--- src/rtl/arb_pkg.sv ---
// Shared types and helpers for the round-robin / fixed-priority request arbiter.
package arb_pkg;

    typedef enum logic {
        IDLE = 1'b0,
        OWN  = 1'b1
    } arb_state_t;

    localparam logic MODE_FIXED = 1'b0;
    localparam logic MODE_RR    = 1'b1;

    // Callers zero-extend to 32 bits and truncate the result to their index width.
    function automatic logic [4:0] onehot_to_idx(input logic [31:0] oh);
        logic [4:0] idx;
        idx = '0;
        for (int i = 0; i < 32; i++) begin
            if (oh[i]) begin
                idx = idx | 5'(i);
            end
        end
        return idx;
    endfunction

endpackage

--- src/rtl/prio_pick.sv ---
// Combinational picker: reports the highest set index of req, binary and one-hot.
module prio_pick #(
    parameter int N    = 4,
    parameter int IDXW = $clog2(N)
) (
    input  logic [N-1:0]    req,
    output logic            found,
    output logic [IDXW-1:0] idx,
    output logic [N-1:0]    onehot
);

    always_comb begin
        found  = 1'b0;
        idx    = '0;
        onehot = '0;
        for (int i = 0; i < N; i++) begin
            if (req[i]) begin
                found     = 1'b1;
                idx       = IDXW'(i);
                onehot    = '0;
                onehot[i] = 1'b1;
            end
        end
    end

endmodule

--- src/rtl/prio_arbiter_rr.sv ---
// Registered N-way arbiter with fixed-priority and round-robin modes, grant hold and hold-limit timeout.
// The owner's done strobe is called release_grant because "release" is a reserved word.
module prio_arbiter_rr
    import arb_pkg::*;
#(
    parameter int N        = 4,
    parameter int IDXW     = $clog2(N),
    parameter int HOLD_MAX = 16
) (
    input  logic            clk,
    input  logic            rst,
    input  logic            mode,
    input  logic [N-1:0]    req,
    input  logic            release_grant,
    output logic [N-1:0]    gnt,
    output logic [IDXW-1:0] gnt_idx,
    output logic            gnt_valid,
    output logic            timeout
);

    localparam int HCW = $clog2(HOLD_MAX + 1);

    arb_state_t      state_q, state_d;
    logic [N-1:0]    gnt_q, gnt_d;
    logic [IDXW-1:0] gnt_idx_q, gnt_idx_d;
    logic [IDXW-1:0] rr_ptr_q, rr_ptr_d;
    logic [HCW-1:0]  hold_cnt_q, hold_cnt_d;
    logic            timeout_q, timeout_d;

    logic [N-1:0]    elig, elig_rev, masked_rev;
    logic            fx_found, rm_found, ru_found;
    logic [IDXW-1:0] fx_idx, rm_idx, ru_idx, rr_rev_idx;
    logic [N-1:0]    fx_oh, rm_oh, ru_oh, rr_rev_oh;
    logic            win_found;
    logic [IDXW-1:0] win_idx;
    logic [N-1:0]    win_oh;

    // The current owner is never eligible; outside OWN gnt_q is zero so nothing is excluded.
    // Round-robin wants the lowest index at or above rr_ptr, so its pickers see reversed vectors.
    always_comb begin
        elig       = req & ~gnt_q;
        elig_rev   = '0;
        masked_rev = '0;
        for (int i = 0; i < N; i++) begin
            elig_rev[i]   = elig[N-1-i];
            masked_rev[i] = elig[N-1-i] & ((N - 1 - i) >= int'(rr_ptr_q));
        end
    end

    prio_pick #(.N(N), .IDXW(IDXW)) u_pick_fixed (
        .req(elig), .found(fx_found), .idx(fx_idx), .onehot(fx_oh)
    );

    prio_pick #(.N(N), .IDXW(IDXW)) u_pick_masked (
        .req(masked_rev), .found(rm_found), .idx(rm_idx), .onehot(rm_oh)
    );

    prio_pick #(.N(N), .IDXW(IDXW)) u_pick_unmasked (
        .req(elig_rev), .found(ru_found), .idx(ru_idx), .onehot(ru_oh)
    );

    assign rr_rev_idx = rm_found ? rm_idx : ru_idx;
    assign rr_rev_oh  = rm_found ? rm_oh : ru_oh;

    always_comb begin
        win_found = fx_found;
        win_idx   = fx_idx;
        win_oh    = fx_oh;
        if (mode == MODE_RR) begin
            win_found = rm_found | ru_found;
            win_idx   = IDXW'(N - 1) - rr_rev_idx;
            for (int i = 0; i < N; i++) begin
                win_oh[i] = rr_rev_oh[N-1-i];
            end
        end
    end

    always_comb begin
        logic owner_req;
        logic at_limit;
        logic new_grant;

        state_d    = state_q;
        gnt_d      = gnt_q;
        hold_cnt_d = hold_cnt_q;
        rr_ptr_d   = rr_ptr_q;
        timeout_d  = 1'b0;
        new_grant  = 1'b0;
        owner_req  = |(req & gnt_q);
        at_limit   = (hold_cnt_q == HCW'(HOLD_MAX));

        unique case (state_q)
            IDLE: begin
                if (win_found) begin
                    new_grant = 1'b1;
                end
            end
            OWN: begin
                if (release_grant || !owner_req || at_limit) begin
                    // Only a grant the owner still wanted counts as revoked by the limit.
                    timeout_d = at_limit && !release_grant && owner_req;
                    if (win_found) begin
                        new_grant = 1'b1;
                    end else begin
                        state_d    = IDLE;
                        gnt_d      = '0;
                        hold_cnt_d = '0;
                    end
                end else if (!at_limit) begin
                    hold_cnt_d = hold_cnt_q + HCW'(1);
                end
            end
            default: begin
                state_d = IDLE;
                gnt_d   = '0;
            end
        endcase

        if (new_grant) begin
            state_d    = OWN;
            gnt_d      = win_oh;
            hold_cnt_d = HCW'(1);
            if (mode == MODE_RR) begin
                rr_ptr_d = (win_idx == IDXW'(N - 1)) ? '0 : win_idx + IDXW'(1);
            end
        end

        gnt_idx_d = IDXW'(onehot_to_idx(32'(gnt_d)));
    end

    always_ff @(posedge clk or posedge rst) begin
        if (rst) begin
            state_q    <= IDLE;
            gnt_q      <= '0;
            gnt_idx_q  <= '0;
            rr_ptr_q   <= '0;
            hold_cnt_q <= '0;
            timeout_q  <= 1'b0;
        end else begin
            state_q    <= state_d;
            gnt_q      <= gnt_d;
            gnt_idx_q  <= gnt_idx_d;
            rr_ptr_q   <= rr_ptr_d;
            hold_cnt_q <= hold_cnt_d;
            timeout_q  <= timeout_d;
        end
    end

    assign gnt       = gnt_q;
    assign gnt_idx   = gnt_idx_q;
    assign gnt_valid = |gnt_q;
    assign timeout   = timeout_q;

endmodule

--- config.mk ---
export PLATFORM = ihp-sg13g2
export DESIGN_NAME = prio_arbiter_rr
export DESIGN_NICKNAME = d
export VERILOG_FILES = /design/src/rtl/arb_pkg.sv /design/src/rtl/prio_pick.sv /design/src/rtl/prio_arbiter_rr.sv
export SDC_FILE = /design/constraint.sdc
export NUM_CORES = 1
export LEC_CHECK = 0
export BUFFER_PORTS_ARGS = -buffer_cell sg13g2_buf_2
export CAP_MARGIN = 25
export CORE_AREA = 20 20 86 89
export CTS_CLUSTER_DIAMETER = 50
export DETAILED_ROUTE_END_ITERATION = 10
export DIE_AREA = 0 0 106 109
export GPL_ROUTABILITY_DRIVEN = 0
export PLACE_DENSITY_LB_ADDON = 0.12
export SYNTH_ARGS = -nofsm -noshare
export SYNTH_HDL_FRONTEND = slang
export SYNTH_SLANG_ARGS = --single-unit
--- constraint.sdc ---
create_clock -name clk -period 3 [get_ports clk]
set_input_delay 0.9 -clock clk [delete_from_list [all_inputs] [get_ports clk]]
set_output_delay 0.9 -clock clk [all_outputs]
set_load 0.02 [all_outputs]
# ---- Yosys cells after proc, flatten, opt, wreduce, memory -nomap -nowiden
# Cells that the tools add are included.
dict set report classes {
  eq_ne 5
  n_reduce_logical 13
  n_lt_le_gt_ge 3
  n_addsub 3
  bitwise 8
  mux 57
}
# op n
set op_table {}
lappend op_table {{2-to-1 mux 4 bit} 11}
lappend op_table {{2-to-1 mux 2 bit} 13}
lappend op_table {{2-to-1 mux 1 bit} 25}
lappend op_table {{2-to-1 mux 5 bit} 5}
lappend op_table {{AND 4 bit} 2}
lappend op_table {{OR reduction 4 bit} 2}
lappend op_table {{2-to-1 mux 3 bit} 2}
lappend op_table {{AND reduction 3 bit} 2}
lappend op_table {{adder 5 x 1 -> 5 bit (second input constant)} 1}
lappend op_table {{equality test 5 bit (second input constant)} 1}
lappend op_table {{>= comparator 1 x 2 -> 1 bit (first input constant)} 2}
lappend op_table {{NOT 4 bit} 1}
lappend op_table {{nonzero test 2 bit} 2}
lappend op_table {{AND 1 bit} 3}
lappend op_table {{!= test 3 x 1 -> 1 bit (second input constant)} 1}
lappend op_table {{!= test 3 x 2 -> 1 bit (second input constant)} 1}
lappend op_table {{adder 2 x 1 -> 2 bit (second input constant)} 1}
lappend op_table {{equality test 2 bit (second input constant)} 1}
lappend op_table {{>= comparator 2 bit (first input constant)} 1}
lappend op_table {{logical AND 1 bit} 2}
lappend op_table {{zero test 1 bit} 2}
lappend op_table {{logical OR 1 bit} 2}
lappend op_table {{!= test 2 x 1 -> 1 bit (second input constant)} 1}
lappend op_table {{case mux 1 bit (2 select lines)} 1}
lappend op_table {{4 further kinds} 4}
dict set report word_totals {
  elab_cells 96
  ff_bits 15
}

# ---- Longest topological paths before layout
# Gate-level depths: netlist (run 1).
dict set report logic_depth {
  word_depth 15
  mapped_depth 7
  mapped_depth_nobuf 6
}

# ---- Hierarchy
# A second synthesis (run 1) with hierarchy kept.
dict set report unflattened {
  cells_unflattened 136
  area_unflattened_um2 2012.1
}
# module n_inst seq_area_each_um2 area_each_um2 cells_per_inst
set by_module_without_submodules {}
lappend by_module_without_submodules {prio_arbiter_rr 1 734.8 1734.5 106}
lappend by_module_without_submodules {prio_pick 3 0.0 92.5 10}

# ---- Worst setup path after synthesis (run 1)
# No wires, ideal clock.
dict set report synth_path {
  path_kind {in2reg}
  startpoint {input req[1]}
  endpoint {register rr_ptr_q[1]}
  arrival_time_ns 1.611
  setup_time_ns 0.129
  n_path_buf 0
  setup_slack_ns 1.260
  stages 6
  cell_sequence {nor2b_1 -> o21ai_1 -> a221oi_1 -> nor3_1 -> o21ai_1 -> a22oi_1}
}
dict set report synth_between {
  elab_chain_len 10
}
# element line
set synth_rtl {}
lappend synth_rtl {{from (decl)} prio_arbiter_rr.sv:13} ;# input logic [N-1:0] req,
lappend synth_rtl {{parallel branches: the longest is 10 deep, another holds subtractor 2 bit} n/a}
lappend synth_rtl {{to (signal assigned)} prio_arbiter_rr.sv:143} ;# rr_ptr_q <= rr_ptr_d;
lappend synth_rtl {{to (decl)} prio_arbiter_rr.sv:26} ;# logic [IDXW-1:0] rr_ptr_q, rr_ptr_d;
# Several ways; the timed one is not identified.
# A chain may end at the register's enable or synchronous reset.

# ---- Worst setup path after layout (run 1)
dict set report layout_path {
  startpoint {input req[3]}
  endpoint {register rr_ptr_q[1]}
}
dict set report layout_between {
  elab_chain_len 11
}
# element
set layout_rtl {}
lappend layout_rtl {{parallel branches: the longest is 11 deep, another holds subtractor 2 bit}}
# Several ways; the timed one is not identified.

==> impl_metrics.toml, run 1 <==
[finish]
drive_gt1_share_pct = 17.3
syn_to_final_growth_pct = 11.1
fin_cells = 139
n_antenna_cell = 0
fin_area_um2 = 1880
layout_commonest_cell = "nand2_1"
layout_common_cells = "nand2_1, buf_2, o21ai_1"
nets = 148
fillCellCount = 284

[global_routing]
antenna_found_initial = 0
grt.busiest_layer = "Metal2"
gr-usage-all-layers_pct = 4.23
grt_pass1_wl_mm = 5.39
grt_overflow = 0
grt_max_degree = 9
grtUsagemetal2_pct = 10.6
grt_use_metal4_pct = 0.0409
grt_pass1_vias = 887
grtUsagemetal3_pct = 6.72

[drt]
drcViolationCount = 0
antenna_left = 0
drt_iter0_drc = 81
vias = 869
wl_per_cell_um = 23.4
vias_per_cell = 6.25
wl_mm = 3.25
drtPass1Iterations = 4

[timing]
final_hold_viol_count = 0
tightest_slew_ns = 0.320
finalCriticalPeriod_ns = 1.91
maxSlewHeadroom_pct = 87.2
finalHoldWorstSlack_ns = 0.326
rsz0062_at_grt = "no"
drv_fanout = 0
fmaxAchievable_mhz = 523
setup-violations-final = 0
finClkSkew_ns = 0.00380
min_period_over_period_pct = 63.8
setup_tns_ns = 0
drv_slew = 0

[floorplanning]
core_area_um2 = 4230
num_rows = 17
die_h_um = 109
taps = 0
die_width_um = 106
start_util_pct = 40.0
io_pins = 16
die_area_um2 = 11600

[synth]
netlist-cell-type-count = 23
synth_ff_type = "dfrbpq_1"
syn_inst = 117
ys_warn_count = 1
syn_area_um2 = 1690
ys_ff_latch = 15
synth_top_area_share_pct = 43.5
synth_fp_nets = 125
synth.largest_area_cell = "dfrbpq_1"
syn_area_per_cell_um2 = 14.5
synthTopCellsByArea = "dfrbpq_1, o21ai_1, nand2_1, nor2_1, a22oi_1"
ys_seq_area_share_pct = 43.5

[outcome]
status = "finished clean"

[setup_path]
cp_cell_sequence = "buf_2 > a22oi_1 > a221oi_1 > buf_1 > or2_2 > or2_1 > a21oi_1 > a22oi_1"
crit_fanout = 5
slowest_stage = "a221oi_1"
start_kind = "primary input"
critPathMostFrequentCell = "a22oi_1"
endpoint_kind = "register"
cp_top_family = "compound AO/OA/AOI/OAI gates"
path_buf_inv = 2
crit_required_ns = 3.05
crit_path_max_incr_delay_ns = 0.32
worst_ep_arrival_time_ns = 1.97
worst-setup-path-type = "in2reg"
r2r_cells = 7
cp.depth = 8

[clocking]
tritoncts = "built"
cts_hold_buf = 0
cts_max_path_buffers = 2
cts_setup_buffers = 0
clockRootBuffer = "buf_2"
cts_buffers = 5
postCtsResizedCells = 0
cts.sinks = 15
path_clk_slew_ns = 0.05
insertion_delay_ns = 0.18
htreeDepth = 2

[place]
io_buffers = 15
dpl.hpwl_mm = 2.57
dpl_cell_area_um2 = 1830
dp_cells = 133

[pwr]
finalPower_mw = 0.768
vdd_drop_max_v = 0.00207
power_density_nw_per_um2 = 409
p_leak_nw = 150

[worst_hold_path]
hold_path.class = "reg2reg"
min_path_cells = 2

[job]
maxCapViolCount = 0
-- cell families after synthesis --
| family | after synthesis | share of synthesized area, % |
|---|---|---|
| AOI/OAI and AO/OA | 38 | 23.2 |
| muxes | 1 | 1.07 |
| and+or+nand+nor | 57 | 29.8 |
| buffers and inverters | 6 | 2.47 |
| DFF | 15 | 43.5 |
-- synthesized netlist by cell type (4+ instances only) --
cell type,instances
dfrbpq_1,15
inv_1,5
nand2_1,23
and2_1,4
nand2b_1,5
nor2b_1,4
a21oi_1,5
a22oi_1,6
o21ai_1,19
nor2_1,9
a21o_1,4
a221oi_1,4
-- sequential cells by signal (all words and copies together) (netlist names) --
register / cells
gnt: 4
state_q: 1
hold_cnt_q: 5
timeout: 1
rr_ptr_q: 2
gnt_idx: 2
-- worst paths after layout --
kind	start	end	slack [ns]
worst max register to register	gnt[3]	rr_ptr_q[1]	1.60
max in group asynchronous	rst	gnt_idx[1]	1.65
worst min-delay path	hold_cnt_q[4]	hold_cnt_q[4]	0.33
worst min register to register	hold_cnt_q[4]	hold_cnt_q[4]	0.33
worst max-delay path	req[3]	rr_ptr_q[1]	1.09
min in group asynchronous	rst	rr_ptr_q[0]	1.08
-- power by group --
group / total [mW] / switching, mW / internal (mW)
registers: 0.398 / 0.0421 / 0.356
logic: 0.294 / 0.178 / 0.116
clock network: 0.0757 / 0.0418 / 0.0338
-- worst reg2reg max path, stage by stage, from the launching register on --
cell and delay [ns]:
dfrbpq_1 0.24, a22oi_1 0.14, a221oi_1 0.32, buf_1 0.19
or2_2 0.12, or2_1 0.12, a21oi_1 0.05, a22oi_1 0.08
-- per-layer routing --
metal / part of all wire (%) / wire length, µm / vias up
Metal1: - / - / 470
Metal2: 53 / 1730 / 386
Metal3: 45 / 1460 / 13
Metal4: 1.8 / 60 / 0
Metal5: 0 / 0 / -
-- per-stage QoR --
step	setup slack, ns	util [%]
5_1_grt	1.03	44.4
6_report	1.09	44.4
3_3_place_gp	0.958	43.2
2_1_floorplan	1.26	-
4_1_cts	1.10	44.4
3_5_place_dp	0.917	43.2
-- area by class of cell --
type / count / area, µm² / share of cell area, %
Clock buffer: 5 / 45.4 / 2.42
Multi-Input combinational cell: 96 / 914 / 48.7
Inverter: 5 / 27.2 / 1.45
Clock inverter: 1 / 5.44 / 0.290
Sequential cell: 15 / 735 / 39.1
Timing Repair Buffer: 17 / 151 / 8.02
No activity file was read; power rests on OpenSTA's default activity.
==> inputs of run 2 (changes only) <==
--- a/config.mk
+++ b/config.mk
@@ -5,6 +5,7 @@
 export SDC_FILE = /design/constraint.sdc
 export NUM_CORES = 1
 export LEC_CHECK = 0
+export ABC_AREA = 1
 export BUFFER_PORTS_ARGS = -buffer_cell sg13g2_buf_2
 export CAP_MARGIN = 25
 export CORE_AREA = 20 20 86 89
==> constraint.sdc (replaced) <==
create_clock -name clk -period 1.57 [get_ports clk]
set_input_delay 0.471 -clock clk [delete_from_list [all_inputs] [get_ports clk]]
set_output_delay 0.471 -clock clk [all_outputs]
set_load 0.02 [all_outputs]
==> impl_metrics.toml, run 2 <==
[outcome]
status = "finished clean"

[global_routing]
grtUsagemetal3_pct = 6.65
grt_overflow = 0
antenna_found_initial = 0
gr-usage-all-layers_pct = 4.13
grt_pass1_vias = 900
grt_pass1_wl_mm = 5.23
grtUsagemetal2_pct = 10.2
grt_max_degree = 9
grt.busiest_layer = "Metal2"
grt_use_metal4_pct = 0

[place]
io_buffers = 15
dpl.hpwl_mm = 2.41
dp_cells = 151
place_ws_ns = 0.130

[clocking]
path_clk_slew_ns = 0.05
clockRootBuffer = "buf_2"
cts_hold_buf = 0
insertion_delay_ns = 0.18
htreeDepth = 2
tritoncts = "built"
cts_setup_buffers = 0
cts.sinks = 15
cts_max_path_buffers = 2
postCtsResizedCells = 0
cts_buffers = 5

[finish]
fillCellCount = 271
nets = 166
layout_commonest_cell = "nand2_1"
layout_common_cells = "nand2_1, buf_2, inv_1"
n_antenna_cell = 0
largest_register = "hold_cnt_q"
drive_gt1_share_pct = 27.4
multiInputGateArea_um2 = 851
largest_reg_flops = 5
regArea_um2 = 735
syn_to_final_growth_pct = 11.3
fin_cells = 157

[floorplanning]
die_area_um2 = 11600
die_h_um = 109
core_area_um2 = 4230
die_width_um = 106
io_pins = 16
taps = 0
start_util_pct = 40.9
num_rows = 17

[setup_path]
cp-startpoint = "req[2]"
worst-setup-path-type = "in2reg"
worst_ep_arrival_time_ns = 1.29
cp.depth = 12
slowest_stage = "nor2_1"
critPathMostFrequentCell = "nor2_2"
endpoint_kind = "register"
crit_fanout = 5
cp_cell_sequence = "buf_2 > inv_1 > nor2_1 > nor2_2 > inv_1 > nor2_2 > inv_2 > nor2_2 > inv_2 > nand2_2 > a21oi_2 > nand3_1"
crit_required_ns = 1.62
start_kind = "primary input"
cp_top_family = "simple AND/OR/NAND/NOR gates"
crit_end = "gnt_idx[1]"
r2r_cells = 12
timing.rr.end = "gnt_idx[1]"
r2r-start = "gnt[3]"
crit_path_max_incr_delay_ns = 0.12
path_buf_inv = 5
r2r_slack_ns = 0.43

[synth]
netlist-cell-type-count = 20
synthSimpleGateAreaFrac_pct = 38.4
synthMostInstantiatedCell = "nand2_1"
synth_mux_area_share_pct = 0
synth_comb_area_leader = "simple AND/OR/NAND/NOR gates"
syn_area_per_cell_um2 = 12.8
synth_top_area_share_pct = 42.5
ys_warn_count = 1
synth.largest_area_cell = "dfrbpq_1"
synth_fp_nets = 143
ys_top_cells_by_count = "nand2_1, inv_1, dfrbpq_1, nor2_1"
synth_ff_type = "dfrbpq_1"
ys_seq_area_share_pct = 42.5
syn_inst = 135
synth-compound-area-share_pct = 10.8
synthTopCellsByArea = "dfrbpq_1, nand2_1, nor2_1, inv_1, nand3_1"
syn_area_um2 = 1730
ys_ff_latch = 15
synth_xor_area_share_pct = 0

[drt]
vias = 896
antenna_left = 0
drt_iter0_drc = 75
wl_mm = 3.02
drtPass1Iterations = 4
vias_per_cell = 5.71
drcViolationCount = 0
wl_per_cell_um = 19.2

[timing]
finClkSkew_ns = 0.00610
setup_tns_ns = 0
final_hold_viol_count = 0
min_period_over_period_pct = 79.3
maxSlewHeadroom_pct = 90.9
fmaxAchievable_mhz = 803
drv_fanout = 0
finalHoldWorstSlack_ns = 0.330
rsz0062_at_grt = "no"
drv_slew = 0
tightest_slew_ns = 0.228
finalCriticalPeriod_ns = 1.25
setup_slack_ns = 0.325
setup-violations-final = 0

[pwr]
vdd_drop_max_v = 0.00377
finalPower_mw = 1.43
p_leak_nw = 150
power_density_nw_per_um2 = 744

[worst_hold_path]
hold_path.class = "reg2reg"

[job]
maxCapViolCount = 0
[run 2: cell count changes in the layout (fill, tap and decap cells not counted), moves of 3 or more]
cell / before / now
nor2b_1: 4 / 1
nand4_1: 0 / 4
nand3_1: 1 / 10
nand2_1: 23 / 26
nand2_2: 0 / 5
and2_1: 4 / 1
inv_2: 0 / 7
nor2_2: 0 / 8
nor2_1: 9 / 15
inv_1: 6 / 18
nand2b_1: 5 / 2
a22oi_1: 6 / 1
a221oi_1: 4 / 0
o21ai_1: 19 / 10
[run 2: per-stage QoR]
stage	instance area, µm²	util [%]
2_1_floorplan	1730	-
3_3_place_gp	1870	44.4
3_5_place_dp	1870	44.4
4_1_cts	1930	45.6
5_1_grt	1930	45.6
6_report	1930	45.6
[run 2: cell type report]
type / instances / share of cell area, %
multi-input combinational: 96 / 44.2
sequential: 15 / 38.2
timing repair buffer: 16 / 7.54
inverter: 24 / 7.45
clock buffer: 5 / 2.36
clock inverter: 1 / 0.283
[run 2: power by group]
group / internal (mW) / switching (mW) / total [mW]
clock: 0.0648 / 0.0856 / 0.151
combinational: 0.186 / 0.341 / 0.527
sequential: 0.682 / 0.0722 / 0.755
total: 0.933 / 0.499 / 1.43
[run 2: worst min path at each step]
stage                  startpoint             to  slack [ns]  cells past startpoint
CTS                 hold_cnt_q[4]  hold_cnt_q[4]        0.33                      1
detailed placement  hold_cnt_q[4]  hold_cnt_q[4]        0.32                      1
global route        hold_cnt_q[4]  hold_cnt_q[4]        0.35                      1
floorplan           hold_cnt_q[0]  hold_cnt_q[0]        0.30                      1
finish              hold_cnt_q[4]  hold_cnt_q[4]        0.33                      1
global placement    hold_cnt_q[4]  hold_cnt_q[4]        0.32                      1
[run 2: layer usage]
layer	routed length, µm	part of all wire [%]
Metal5	0	0
Metal4	80	2.7
Metal3	1370	45
Metal2	1560	52
[run 2: logic make-up after synthesis]
| family | after synthesis |
|---|---|
| buffers and inverters | 24 |
| AOI/OAI and AO/OA | 19 |
| DFF | 15 |
| and+or+nand+nor | 77 |
==> inputs of run 3 (changes only) <==
==> constraint.sdc (replaced) <==
create_clock -name clk -period 1.05 [get_ports clk]
set_input_delay 0.315 -clock clk [delete_from_list [all_inputs] [get_ports clk]]
set_output_delay 0.315 -clock clk [all_outputs]
set_load 0.02 [all_outputs]
==> impl_metrics.toml, run 3 (synthesis results as in run 2) <==
[global_routing]
grt_pass1_vias = 1060
grt_max_degree = 9
grt_pass1_wl_mm = 6.20
antenna_found_initial = 0
grt_overflow = 0
gr-usage-all-layers_pct = 4.87

[finish]
layout_commonest_cell = "buf_1"
syn_to_final_growth_pct = 37.8
n_antenna_cell = 0
largest_register = "hold_cnt_q"
layout_common_cells = "buf_1, buf_2, nand2_1"
fin_util_pct = 56.4
largest_reg_flops = 5
multiInputGateArea_um2 = 894
nets = 215
regArea_um2 = 746
fillCellCount = 269
drive_gt1_share_pct = 33.0

[drt]
vias_per_cell = 5.08
antenna_left = 0
drtPass1Iterations = 4
drt_iter0_drc = 41
drcViolationCount = 0
wl_per_cell_um = 18.3
wl_mm = 3.76
vias = 1046

[clocking]
htreeDepth = 2
tritoncts = "built"
cts_buffers = 5
cts_max_path_buffers = 2
clockRootBuffer = "buf_2"
path_clk_slew_ns = 0.05
cts.sinks = 15
insertion_delay_ns = 0.18

[timing]
tightest_slew_ns = 0.222
setup_slack_ns = -0.0352
finalCriticalPeriod_ns = 1.09
min_period_over_period_pct = 103
maxSlewHeadroom_pct = 91.2
drv_slew = 0
fmaxAchievable_mhz = 921
drv_fanout = 0
setup-violations-final = 4
setup_tns_ns = -0.0821
finClkSkew_ns = 0.00661
final_hold_viol_count = 0
rsz0062_at_grt = "yes"

[floorplanning]
die_area_um2 = 11600
die_width_um = 106
core_area_um2 = 4230
start_util_pct = 40.9
io_pins = 16
num_rows = 17
die_h_um = 109
taps = 0

[setup_path]
crit_fanout = 4
start_kind = "primary input"
crit_required_ns = 1.11
endpoint_kind = "register"
slowest_stage = "nand3_1"
worst-setup-path-type = "in2reg"
crit_path_max_incr_delay_ns = 0.15
r2r_slack_ns = -0.01
worst_ep_arrival_time_ns = 1.14
cp_cell_sequence = "buf_2 > inv_2 > nor2_2 > nand2_1 > nand2_2 > nor2_2 > nand3_1 > nand2_1 > nand2b_1 > nor2_1 > nor2_1 > nor2b_1"

[place]
dpl.hpwl_mm = 3.11
io_buffers = 15
place_ws_ns = -0.194

[pwr]
vdd_drop_max_v = 0.0127
finalPower_mw = 2.51
p_leak_nw = 123
power_density_nw_per_um2 = 1050

[outcome]
violations = "negative setup slack"
status = "complete, but fails checks"

[worst_hold_path]
hold_path.class = "reg2reg"

[job]
maxCapViolCount = 0
[run 3: changes by cell type in the layout (fill, tap and decap cells not counted), sizes merged]
cell,previous run,this run
buf,21,70
[run 3: routing by layer]
metal   share of wire, %  wire length (µm)  global-route usage [%]  up-vias
Metal3                40              1520                    7.45       26
Metal2                56              2100                    12.6      433
Metal4               3.7               139                       0        0
Metal1                 -                 -                       -      587
Metal5                 0                 0                       0        -
[run 3: area by class of cell]
cell class              instances  area share [%]
multi-input cells              96            37.5
flip-flops and latches         15            31.3
repair buffers                 65            22.7
inverters                      24            6.32
clock buffers                   5            1.90
clock inverters                 1           0.228
[run 3: repair_timing]
| item | CTS | global route |
|---|---|---|
| setup buffers | 0 | 7 |
| resized for setup | 8 | 18 |
| endpoints found under the setup margin | 8 | 12 |
| hold buffers | 0 | 0 |
| pin swaps | 2 | 15 |
[run 3: path summary, 6_finish.rpt]
| check | startpoint | endpoint | cells after the start |
|---|---|---|---|
| max | req[1] | rr_ptr_q[1] | 12 |
| min | hold_cnt_q[1] | hold_cnt_q[1] | 1 |
| max reg2reg | rr_ptr_q[1] | rr_ptr_q[1] | 10 |
| min reg2reg | hold_cnt_q[1] | hold_cnt_q[1] | 1 |
| max in group asynchronous | rst | gnt[3] | 3 |
| min in group asynchronous | rst | gnt[0] | 2 |
[run 3: stage by stage]
stage	hold slack, ns	instance area, µm²	cells
2_1_floorplan	0.295	1730	135
3_3_place_gp	0.312	2200	193
3_5_place_dp	0.316	2200	193
4_1_cts	0.331	2270	199
5_1_grt	0.347	2380	206
6_report	0.332	2380	206
[run 3: power by group]
group          switching (mW)  internal [mW]  total (mW)
Clock                   0.122         0.0968       0.219
Sequential             0.0868           1.04        1.13
Combinational           0.666          0.496        1.16
[run 3: critical path, delay by kind of cell]
family / cells / cell delay, ns
and+or+nand+nor: 10 / 0.71
buffers and inverters: 2 / 0.11
